[src/rtl/pipe_pkg.sv]
// Shared types for the pipeline hazard controller: FSM states, forwarding
// mux encodings and the default MDU timeout.
package pipe_pkg;

    localparam int MDU_TIMEOUT_DEF = 64;

    typedef enum logic [1:0] {
        RUN      = 2'd0,
        MDU_BUSY = 2'd1,
        MEM_WAIT = 2'd2
    } state_t;

    typedef enum logic [1:0] {
        FWD_RF = 2'b00,
        FWD_W  = 2'b01,
        FWD_M  = 2'b10
    } fwd_sel_t;

    // M is the younger producer, so its result wins over W.
    function automatic fwd_sel_t fwd_pick(
        input logic [4:0] rs,
        input logic [4:0] rd_m,
        input logic       wr_m,
        input logic [4:0] rd_w,
        input logic       wr_w
    );
        if (wr_m && (rd_m != 5'd0) && (rd_m == rs))
            return FWD_M;
        else if (wr_w && (rd_w != 5'd0) && (rd_w == rs))
            return FWD_W;
        else
            return FWD_RF;
    endfunction

endpackage

[src/rtl/fwd_unit.sv]
// Operand forwarding selects for the two source registers of the E stage.
module fwd_unit
    import pipe_pkg::*;
(
    input  logic [4:0] rs1_E,
    input  logic [4:0] rs2_E,
    input  logic [4:0] rd_M,
    input  logic [4:0] rd_W,
    input  logic       regwrite_M,
    input  logic       regwrite_W,
    output logic [1:0] fwd_a,
    output logic [1:0] fwd_b
);

    fwd_sel_t sel_a;
    fwd_sel_t sel_b;

    assign sel_a = fwd_pick(rs1_E, rd_M, regwrite_M, rd_W, regwrite_W);
    assign sel_b = fwd_pick(rs2_E, rd_M, regwrite_M, rd_W, regwrite_W);

    assign fwd_a = sel_a;
    assign fwd_b = sel_b;

endmodule

[src/rtl/pipe_hazard_ctrl.sv]
// Five-stage pipeline hazard controller: forwarding, load-use, mispredict,
// multicycle MDU and memory-wait stalls. PIPE_PERF_CNT_EN adds perf counters.
module pipe_hazard_ctrl
    import pipe_pkg::*;
#(
    parameter int MDU_TIMEOUT = MDU_TIMEOUT_DEF
)(
    input  logic       clk,
    input  logic       rst_n,
    input  logic [4:0] rs1_D,
    input  logic [4:0] rs2_D,
    input  logic [4:0] rs1_E,
    input  logic [4:0] rs2_E,
    input  logic [4:0] rd_E,
    input  logic [4:0] rd_M,
    input  logic [4:0] rd_W,
    input  logic       regwrite_E,
    input  logic       regwrite_M,
    input  logic       regwrite_W,
    input  logic       memread_E,
    input  logic       memop_M,
    input  logic       dmem_ready,
    input  logic       branch_E,
    input  logic       takenE,
    input  logic       actual_taken_E,
    input  logic       mdu_start_E,
    input  logic       mdu_done,
    output logic       stallF,
    output logic       stallD,
    output logic       stallE,
    output logic       stallM,
    output logic       flushD,
    output logic       flushE,
    output logic       flushW,
    output logic       redirect_E,
    output logic [1:0] fwdA_E,
    output logic [1:0] fwdB_E,
    output logic       err_timeout
`ifdef PIPE_PERF_CNT_EN
    ,
    output logic [31:0] perf_stall_cyc,
    output logic [31:0] perf_flush_cnt
`endif
);

    localparam int CNT_W = (MDU_TIMEOUT > 2) ? $clog2(MDU_TIMEOUT) : 1;

    state_t           state;
    state_t           state_nx;
    logic [CNT_W-1:0] mdu_cnt;
    logic             set_timeout;

    logic mis;
    logic load_use;
    logic mem_stall;
    logic mdu_last;
    logic [1:0] fwd_a;
    logic [1:0] fwd_b;

    // regwrite_E does not influence any decision; an E-stage producer is
    // covered by the load-use check or by forwarding one cycle later.
    logic unused_ok;
    assign unused_ok = regwrite_E;

    assign mis       = branch_E & (takenE ^ actual_taken_E);
    assign load_use  = memread_E & (rd_E != 5'd0) &
                       ((rd_E == rs1_D) | (rd_E == rs2_D));
    assign mem_stall = memop_M & ~dmem_ready;
    assign mdu_last  = (mdu_cnt == CNT_W'(MDU_TIMEOUT - 1));

    fwd_unit u_fwd (
        .rs1_E      (rs1_E),
        .rs2_E      (rs2_E),
        .rd_M       (rd_M),
        .rd_W       (rd_W),
        .regwrite_M (regwrite_M),
        .regwrite_W (regwrite_W),
        .fwd_a      (fwd_a),
        .fwd_b      (fwd_b)
    );

    assign fwdA_E = rst_n ? fwd_a : FWD_RF;
    assign fwdB_E = rst_n ? fwd_b : FWD_RF;

    // NOTE: every output of this block is given a default first, so no path
    // leaves a signal unassigned and no latch is inferred.
    always_comb begin
        state_nx    = state;
        set_timeout = 1'b0;
        stallF      = 1'b0;
        stallD      = 1'b0;
        stallE      = 1'b0;
        stallM      = 1'b0;
        flushD      = 1'b0;
        flushE      = 1'b0;
        flushW      = 1'b0;
        redirect_E  = 1'b0;
        if (rst_n) begin
            case (state)
                RUN: begin
                    // A memory wait freezes the whole pipe; branch and
                    // load-use are resolved again once the inputs move.
                    if (mem_stall) begin
                        stallF   = 1'b1;
                        stallD   = 1'b1;
                        stallE   = 1'b1;
                        stallM   = 1'b1;
                        flushW   = 1'b1;
                        state_nx = MEM_WAIT;
                    end else if (mis) begin
                        redirect_E = 1'b1;
                        flushD     = 1'b1;
                        flushE     = 1'b1;
                    end else begin
                        if (load_use) begin
                            stallF = 1'b1;
                            stallD = 1'b1;
                            flushE = 1'b1;
                        end
                        if (mdu_start_E)
                            state_nx = MDU_BUSY;
                    end
                end
                MDU_BUSY: begin
                    stallF = 1'b1;
                    stallD = 1'b1;
                    stallE = 1'b1;
                    flushW = 1'b1;
                    if (mdu_done) begin
                        state_nx = RUN;
                    end else if (mdu_last) begin
                        state_nx    = RUN;
                        set_timeout = 1'b1;
                    end
                end
                MEM_WAIT: begin
                    stallF = 1'b1;
                    stallD = 1'b1;
                    stallE = 1'b1;
                    stallM = 1'b1;
                    flushW = 1'b1;
                    if (dmem_ready)
                        state_nx = RUN;
                end
                default: state_nx = RUN;
            endcase
        end
    end

    // NOTE: state registers use non-blocking assignments and a synchronous
    // active-low reset sampled on the clock edge.
    always_ff @(posedge clk) begin
        if (!rst_n) begin
            state       <= RUN;
            mdu_cnt     <= '0;
            err_timeout <= 1'b0;
        end else begin
            state   <= state_nx;
            mdu_cnt <= (state == MDU_BUSY && state_nx == MDU_BUSY) ?
                       mdu_cnt + 1'b1 : '0;
            if (set_timeout)
                err_timeout <= 1'b1;
        end
    end

`ifdef PIPE_PERF_CNT_EN
    always_ff @(posedge clk) begin
        if (!rst_n) begin
            perf_stall_cyc <= '0;
            perf_flush_cnt <= '0;
        end else begin
            if (stallF)
                perf_stall_cyc <= perf_stall_cyc + 32'd1;
            if (flushD | flushE)
                perf_flush_cnt <= perf_flush_cnt + 32'd1;
        end
    end
`endif

endmodule

[config.mk]
export PLATFORM = asap7
export DESIGN_NAME = pipe_hazard_ctrl
export DESIGN_NICKNAME = d
export VERILOG_FILES = /design/src/rtl/pipe_pkg.sv /design/src/rtl/fwd_unit.sv /design/src/rtl/pipe_hazard_ctrl.sv
export SDC_FILE = /design/constraint.sdc
export NUM_CORES = 1
export LEC_CHECK = 0
export BUFFER_PORTS_ARGS = -buffer_cell BUFx2_ASAP7_75t_R
export CAP_MARGIN = 10
export CORE_UTILIZATION = 41
export CORNER = BC
export DETAILED_ROUTE_END_ITERATION = 8
export PLACE_DENSITY = 0.78
export RECOVER_POWER = 100
export SLEW_MARGIN = 40
export SYNTH_ARGS = -nofsm -noshare
export SYNTH_HDL_FRONTEND = slang
export SYNTH_SLANG_ARGS = --single-unit
export TNS_END_PERCENT = 5
[constraint.sdc]
# times in ps, capacitances in fF
create_clock -name clk -period 150 [get_ports clk]
set_clock_uncertainty 15 [all_clocks]
set_input_delay 7.5 -clock clk [delete_from_list [all_inputs] [get_ports clk]]
set_output_delay 7.5 -clock clk [all_outputs]
set_load 5 [all_outputs]
# Word-level counts from Yosys, hierarchy flattened
# Cells that the tools add are included.
[word_totals]
reg_bits = 9
input_bits = 48
out_inout_bits = 13
word_cells = 70
[classes]
n_addsub = 1
eq_ne = 10
n_mux = 36
bitwise_logic = 7
n_reduce_logical = 13
[op_table]
columns = ["op", "n"]
rows = [
  ["$eq 5x5->1", 6],
  ["$mux 2", 11],
  ["$mux 1", 21],
  ["$reduce_bool 5->1", 3],
  ["$logic_and 1x1->1", 7],
  ["$add 6x1->6 const B", 1],
  ["$eq 6x6->1 const B", 1],
  ["$pmux 1 s2", 3],
  ["$pmux 2 s3", 1],
  ["$and 1x1->1", 4],
  ["$eq 2x1->1 const B", 2],
  ["$eq 2x2->1 const B", 1],
  ["$logic_not 2->1", 1],
  ["$reduce_and 2->1", 1],
  ["$reduce_or 2->1", 1],
  ["$not 1->1", 1],
  ["$or 1x1->1", 1],
  ["$xor 1x1->1", 1],
]

# Longest topological paths before layout
# Gate-level depths: netlist (run 1).
[depth]
depth_word = 9
depth_mapped = 5

# Modules after synthesis
# Synthesis (run 1) repeated with hierarchy kept, for this count alone.
[hier_totals]
hier_cells = 104
hier_area_um2 = 14.070
[modules_own_cells]
columns = ["mod", "n_inst", "cells_per_inst", "area_per_inst_um2", "seq_area_each_um2"]
rows = [
  ["pipe_hazard_ctrl", 1, 73, 9.112, 2.624],
  ["fwd_unit", 1, 31, 4.957, 0.000],
]

# Least setup slack after synthesis (run 1)
# Ideal clock, no wire load.
[synth_path]
kind = "register to register"
start = "register mdu_cnt[0]"
end = "register err_timeout"
setup_time_ps = 15.3
arrival_time_ps = 146.8
required_ps = 119.7
path_slack_ps = -27.1
stages_incl_launch_ff = 5
path_buffers = 0
period_less_slack_ps = 177.1
path_cell_list = "DFFHQNx1 -> OR5x1 -> OR2x2 -> OR4x2 -> AOI21x1"
[synth_between]
elab_chain_cells = 5
[synth_rtl]
columns = ["item", "line", "source"]
rows = [
  ["from (decl)", "pipe_hazard_ctrl.sv:50", "logic [CNT_W-1:0] mdu_cnt;"],
  ["from (signal assigned)", "pipe_hazard_ctrl.sv:159", "mdu_cnt <= (state == MDU_BUSY && state_nx == MDU_BUSY) ?"],
  ["$eq 6x6->1", "pipe_hazard_ctrl.sv:69", "assign mdu_last = (mdu_cnt == CNT_W'(MDU_TIMEOUT - 1));"],
  ["$mux 1", "pipe_hazard_ctrl.sv:131", "end else if (mdu_last) begin"],
  ["$mux 1", "pipe_hazard_ctrl.sv:129", "if (mdu_done) begin"],
  ["$mux 1", "pipe_hazard_ctrl.sv:99", "case (state)"],
  ["$mux 1", "pipe_hazard_ctrl.sv:98", "if (rst_n) begin"],
  ["to (signal assigned)", "pipe_hazard_ctrl.sv:156", "err_timeout <= 1'b0;"],
  ["to (signal assigned)", "pipe_hazard_ctrl.sv:162", "err_timeout <= 1'b1;"],
  ["to (decl)", "pipe_hazard_ctrl.sv:38", "output logic err_timeout"],
]
# Every way passes these cells.
# A chain may end at the register's enable or synchronous reset.

# Worst setup path after layout (run 1)
[layout_path]
start = "register state[0]"
end = "output flushE"
[layout_between]
elab_chain_cells = 3
[layout_rtl]
columns = ["item", "line", "source"]
rows = [
  ["from (decl)", "pipe_hazard_ctrl.sv:48", "state_t state;"],
  ["from (signal assigned)", "pipe_hazard_ctrl.sv:158", "state <= state_nx;"],
  ["$logic_not 2->1", "pipe_hazard_ctrl.sv:99", ""],
  ["$mux 1", "pipe_hazard_ctrl.sv:99", ""],
  ["$mux 1", "pipe_hazard_ctrl.sv:98", ""],
  ["to (decl)", "pipe_hazard_ctrl.sv:33", "output logic flushE,"],
]
# Every way passes these cells.

==> summary.md, run 1 <==
| Metric | Value |
|---|---|
| Global-route wire length before repair | 567 um |
| Share of cells above drive strength 1 | 72.4% |
| CTS tree | built |
| WL M2 | 119 um |
| Multi-input gate area | 10.3 um^2 |
| Layout Area Growth over Synthesis | 59.6% |
| Final Power | 0.354 mW |
| Largest net degree at the start of global routing | 8 |
| Detailed placement HPWL | 304 um |
| Residual DRC | 0 |
| Antenna diodes | 0 |
| Tmin final | 184 ps |
| Worst hold path class | in2reg |
| Initial DRT Pass Iterations | 2 |
| Register Area | 2.62 um^2 |
| Drt wl/cell | 1.51 um |
| Root Driver | BUFx2 |
| Slew headroom | 92.1% |
| Crit path cell chain | AND2x2 -> OA211x2 -> AND3x1 -> AO21x1 -> BUFx3 |
| Site Rows | 20 |
| Cell variety after synth | 22 |
| Post-CTS Setup Bufs | 0 |
| Number of vias per cell | 5.38 |
| Synth Cell Area | 13.5 um^2 |
| Fill count | 157 |
| Leakage | 16.0 nW |
| Yosys warns | 1 |
| Violated checks | setup timing |
| Crit-path slowest cell | DFFHQNx1 |
| Clk slew on worst S/H paths | 14 ps |
| Status | finished with violations |
| Routability cong. | 0.518 |
| Core area | 30.6 um^2 |
| Top-level I/O count | 61 |
| Cells after DPL | 213 |
| Die ar. | 59.8 um^2 |
| Nets | 234 |
| Final Hold Fails | 0 |
| Critical Path AT | 162 ps |
| Main combinational cell family by area after synthesis | XOR/XNOR gates |
| Top post-synthesis cells by area | XNOR2x2 24%, DFFHQNx1 19%, XOR2x2 14% |
| M3 WL post-DR | 147 um |
| Slew Limit Fails | 0 |
| Later-pin clock latency in the skew report | 28 ps |
| Initial Util | 44.0% |
| Wire length on M4 | 47 um |
| Adder-Cell Fraction of Synth Area | 0% |
| CP max FO | 3 |
| Min Hold Slack | 2.08 ps |
| Die Y-Extent | 7.73 um |
| Yosys reg bits | 9 |
| Dpl cell area | 20.0 um^2 |
| H-tree depth | 1 |
| CTS sink count | 9 |
| Pwr per Cell Area | 16400 nW/um^2 |
| Detail Route Antenna Nets | 0 |
| Mean Syn Cell Area | 0.132 um^2 |
| Simple-gate share of the synthesized area | 31.0% |
| Port Buffer Count | 59 |
| Slew @ Worst Pin | 25.3 ps |
| Max IR drop VDD | 11.9 mV |
| WL final | 340 um |
| Total global-route track usage | 7.24% |
| Clk buf depth | 2 |
| Complex-gate fraction of the synthesized area | 7.58% |
| RSZ-0062 raised after global routing | true |
| # setup viols final | 16 |
| Most common cell in the netlist | XNOR2x2 |
| Top FF cell, synth | DFFHQNx1 |
| Fin Setup TNS | -239 ps |
| FFs w/ async S/R, synth | 0% |
| Critical path startpoint category | flop |
| Final Cell Area | 21.5 um^2 |
| F_max | 5430 MHz |
| Setup ws final | -34.3 ps |
| Slowest stage delay, CP | 39 ps |
| Max cap viols | 0 |
| List of most frequent post-synthesis cells | 20 x XNOR2x2, 12 x AND3x1, 12 x XOR2x2 |
| Remaining Overflow, GRT | 0 |
| Vias | 1211 |
| Die width | 7.73 um |
| Synth area leader | XNOR2x2 |
| Starting DRC count in detailed routing | 1 |
| XOR/XNOR Fraction of Synth Area | 38.1% |
| Vias in the first global route | 1318 |
| Post-Place Worst Slack | -13.1 ps |
| Critical path class | reg2out |
| Final Util | 70.2% |
| TritonCTS Buffers | 3 |
| Sequential area share after synthesis | 19.5% |
| Syn_nets | 150 |
| Crit. End Element | primary output |
| Crit path required time | 128 ps |
| Final period util | 123% |
| Fin cells | 225 |
| Yosys top cell area share | 23.8% |
| Syn Inst Count | 102 |
final timing paths:
kind / startpoint / end / slack [ps] / depth (start not counted)
worst max-delay path: state[0] / flushE / -34 / 5
worst min-delay path: mdu_start_E / state[0] / 2 / 4
worst max register to register: mdu_cnt[1] / err_timeout / -8 / 4
worst min register to register: err_timeout / err_timeout / 22 / 1
per-layer routing:
| layer | GRT usage [%] | vias up | share of wire, % |
|---|---|---|---|
| M1 | - | 519 | - |
| M2 | 14.6 | 582 | 35 |
| M3 | 14.5 | 89 | 43 |
| M4 | 3.71 | 21 | 14 |
| M5 | 2.50 | 0 | 7.6 |
| M6 | 0 | 0 | 0 |
| M7 | 0 | - | 0 |
registers in the layout (all words and copies together), names as in the netlist:
signal       flops
state            2
err_timeout      1
mdu_cnt          6
power by group:
part / total (mW) / switching [mW] / internal (mW)
clock: 0.105 / 0.0340 / 0.0714
sequential: 0.0934 / 0.000897 / 0.0925
combinational: 0.155 / 0.0561 / 0.0987
critical path: cells and delay by family (launching register included):
family                 cells  cell delay, ps
AO/OA/AOI/OAI              2              44
buffers and inverters      1              17
flip-flops                 1              39
AND/OR/NAND/NOR            2              33
area by class of cell:
class	instances	share of cell area [%]
Sequential cell	9	12.2
Tap cell	40	5.42
Multi-Input combinational cell	83	48.1
Clock buffer	4	2.10
Timing Repair Buffer	82	30.8
Inverter	7	1.42
placed cells by master, fill, tap and decap left out, drive strengths merged:
cell and count:
INV 7, AOI21 1, AND4 2, NAND2 7, OA211 1, OR5 4
BUF 86, AND2 5, AND3 12, AND5 4, OR3 1, AO21 3
OAI21 1, XOR2 12, DFFHQN 9, OA21 4, OR2 3, OR4 3
XNOR2 20
logic make-up after synthesis:
group / after synthesis
buffers and inverters: 10
and+or+nand+nor: 41
DFF: 9
AOI/OAI and AO/OA: 10
xor gates and xnor gates: 32
timing repair:
item / 4_1_cts / 5_1_grt
hold buffers: 8 / 0
hold endpoints to repair: 3 / 0
pin swaps: 8 / 2
gates resized for setup: 18 / 1
endpoints found under the setup margin: 16 / 17
Note: power is estimated with default switching activity, not from simulation.
==> run 2: changes to the inputs <==
- BUFFER_PORTS_ARGS: -buffer_cell BUFx2_ASAP7_75t_R -> default
- CORE_UTILIZATION: 41 -> 55
- DONT_BUFFER_PORTS: default -> 1
- PLACE_DENSITY: 0.78 -> 0.73
- SLEW_MARGIN: 40 -> 10
- clock period: 150 -> 190 ps (I/O delays scaled with it)
==> run 2 against run 1 <==
- the flow now finishes without violations
- register-to-register slack better by 14 ps
- combinational power down 49%
- final area down 26%
- clock power down 50%
- global-route usage down 0.16 points
- total power down 42%
- non-clock buffer count down 65
- count of clock-buffer cells in the layout unchanged
- largest cell class unchanged
- hold slack better by 0.89 ps
- worst setup slack better by 39 ps
- die area down 19%
- wire length down 19%
- critical path type unchanged
==> summary.md, run 2 (synthesis results as in run 1) <==
| Metric | Value |
|---|---|
| CTS tree | built |
| Setup ws final | 4.49 ps (+38.8 ps) |
| Share of power burned in registers | 36.0% (+9.6 points) |
| Final Util | 66.7% (-3.6 points) |
| Slew @ Worst Pin | 37.5 ps (+12.2 ps) |
| Antenna diodes | 0 (unchanged) |
| Regs by FF count | mdu_cnt x6, state x2, err_timeout x1 |
| Crit. End Element | primary output |
| Site Rows | 18 (-10%) |
| Die ar. | 48.3 um^2 (-19%) |
| Final Cell Area | 15.9 um^2 (-26%) |
| Status | completed |
| Nets | 169 (-28%) |
| RSZ-0062 raised after global routing | false |
| Routability cong. | 0.544 (+5.0%) |
| Wire length on M4 | 39 um (-17%) |
| Initial DRT Pass Iterations | 2 (unchanged) |
| Pwr per Cell Area | 12900 nW/um^2 (-21%) |
| Detail Route Antenna Nets | 0 (unchanged) |
| Largest net degree at the start of global routing | 8 (unchanged) |
| Final Hold Fails | 0 (unchanged) |
| Tmin final | 186 ps |
| Critical Path AT | 161 ps (about the same) |
| R2r setup slk | 6 ps (+14 ps) |
| Dpl cell area | 14.7 um^2 (-27%) |
| Initial Util | 56.4% (+12 points) |
| Global-route wire length before repair | 438 um (-23%) |
| Later-pin clock latency in the skew report | 28 ps (about the same) |
| Share of cells above drive strength 1 | 58.3% (-14 points) |
| Max cap viols | 0 (unchanged) |
| Reg2Reg Depth | 5 (+1) |
| Max IR drop VDD | 6.51 mV (-45%) |
| Clk slew on worst S/H paths | 13 ps (about the same) |
| Core area | 23.9 um^2 (-22%) |
| Internal power | 0.154 mW (-42%) |
| Die Y-Extent | 6.95 um (-10%) |
| Hold_sp | rst_n |
| Clk buf depth | 2 (unchanged) |
| Fin Setup TNS | 0 ps (+239 ps) |
| M3 WL post-DR | 130 um (-12%) |
| Slew Limit Fails | 0 (unchanged) |
| Crit path required time | 166 ps (+38 ps) |
| Crit-path slowest cell | DFFHQNx1 |
| WL final | 275 um (-19%) |
| CTS sink count | 9 (unchanged) |
| Worst path bufs/invs | 0 (-1) |
| Leakage | 11.5 nW (-29%) |
| Net Switching | 0.0524 mW (-42%) |
| TritonCTS Buffers | 3 (unchanged) |
| Slew headroom | 88.3% (-3.8 points) |
| Vias | 983 (-19%) |
| Total global-route track usage | 7.08% (-0.16 points) |
| Vias in the first global route | 1041 (-21%) |
| Fill count | 130 (-17%) |
| Worst hold path class | in2reg |
| M4 Usage GRT | 4.34% (+0.62 points) |
| Remaining Overflow, GRT | 0 (unchanged) |
| # setup viols final | 0 (-16) |
| Clk pwr share | 25.8% (-4.0 points) |
| Layout Area Growth over Synthesis | 18.2% |
| Detailed placement HPWL | 240 um (-21%) |
| Port Buffer Count | 0 (-100%) |
| Die width | 6.95 um (-10%) |
| Starting DRC count in detailed routing | 16 (+15) |
| Residual DRC | 0 (unchanged) |
| Critical path startpoint category | flop |
| Drt wl/cell | 1.76 um (+17%) |
| Hold Path End | err_timeout |
| M3 usage | 14.2% (-0.37 points) |
| CP max FO | 3 (unchanged) |
| Crit path cell chain | AND2x2 -> OA211x2 -> AND3x1 -> AO21x2 |
| Most frequent cells in the layout | 20 x XNOR2x2, 17 x BUFx2, 12 x AND3x1, 12 x XOR2x2, 9 x DFFHQNx1 |
| M2 Usage GRT | 11.6% (-3.0 points) |
| Top-level I/O count | 61 (unchanged) |
| Commonest non-fill, non-tap cell in the layout | XNOR2x2 |
| Cell count of the worst hold path | 5 (+1) |
| Root Driver | BUFx2 |
| H-tree depth | 1 (unchanged) |
| Family with the most delay on the worst path | compound AO/OA/AOI/OAI gates |
| Reg with most FFs | mdu_cnt |
| Final period util | 97.6% |
| Grt peak-use layer | M3 |
| Post-Place Worst Slack | 18.3 ps (+31.4 ps) |
| R2R Path End | state[0] |
| F_max | 5390 MHz |
| Sw frac | 25.4% (-0.28 points) |
| R2R Path Start | mdu_cnt[3] |
| Gate power share | 38.3% (-5.5 points) |
| Number of vias per cell | 6.30 (+17%) |
| Critical path class | reg2out |
| Final Power | 0.206 mW (-42%) |
| Max FFs per register | 6 (unchanged) |
| Slowest stage delay, CP | 41 ps (+2 ps) |
| WL M2 | 74 um (-38%) |
[run 2: area by class of cell]
| class | count | area (um^2) | area share, % |
|---|---|---|---|
| repair buffers | 17 | 1.30 | 8.15 |
| inverters | 7 | 0.306 | 1.92 |
| multi-input cells | 83 | 10.4 | 65.0 |
| clock buffers | 4 | 0.292 | 1.83 |
| flip-flops and latches | 9 | 2.62 | 16.5 |
| well taps | 36 | 1.05 | 6.59 |
[run 2: through the flow]
step | instances | hold WS (ps)
after CTS | 155 | 2.60
after floorplan | 102 | -5.79
final | 156 | 2.97
after global placement | 139 | -4.59
after detailed placement | 139 | -4.40
after global routing | 156 | 3.75
[run 2: worst min-delay path, cell delays in order]
cell and delay [ps]:
BUFx2 13, INVx1 6, BUFx2 12, AOI21x1 5, BUFx2 12
[run 2: timing repair]
item	4_1_cts	5_1_grt
setup buffers	0	1
setup endpoints to repair	3	3
endpoints found under the hold margin	9	0
gates resized for setup	2	0
gates cloned	0	0
hold buffers	12	0
[run 2: per-layer routing]
layer | vias up | part of all wire (%)
M1 | 389 | -
M2 | 467 | 27
M3 | 81 | 47
M4 | 46 | 14
M5 | 0 | 11
M6 | 0 | 0
M7 | - | 0
[run 2: power by group through the flow]
stage          registers, mW  logic [mW]  clock network (mW)
6_report              0.0741      0.0788              0.0530
4_1_cts               0.0743      0.0782              0.0533
3_3_place_gp          0.0765      0.0714                   0
5_1_grt               0.0741      0.0811              0.0561
3_5_place_dp          0.0765      0.0721                   0
2_1_floorplan         0.0766      0.0691                   0
[run 2: worst max-delay path by stage]
stage                     slack (ps)        from  depth (start not counted)           to
after floorplan                   12    state[1]                          5       stallF
after global placement            19  mdu_cnt[3]                          4  err_timeout
after detailed placement          18  mdu_cnt[2]                          4   mdu_cnt[5]
after CTS                          1    state[0]                          4       flushE
after global routing             0.1    state[0]                          4       flushE
final                              4    state[0]                          4       flushE
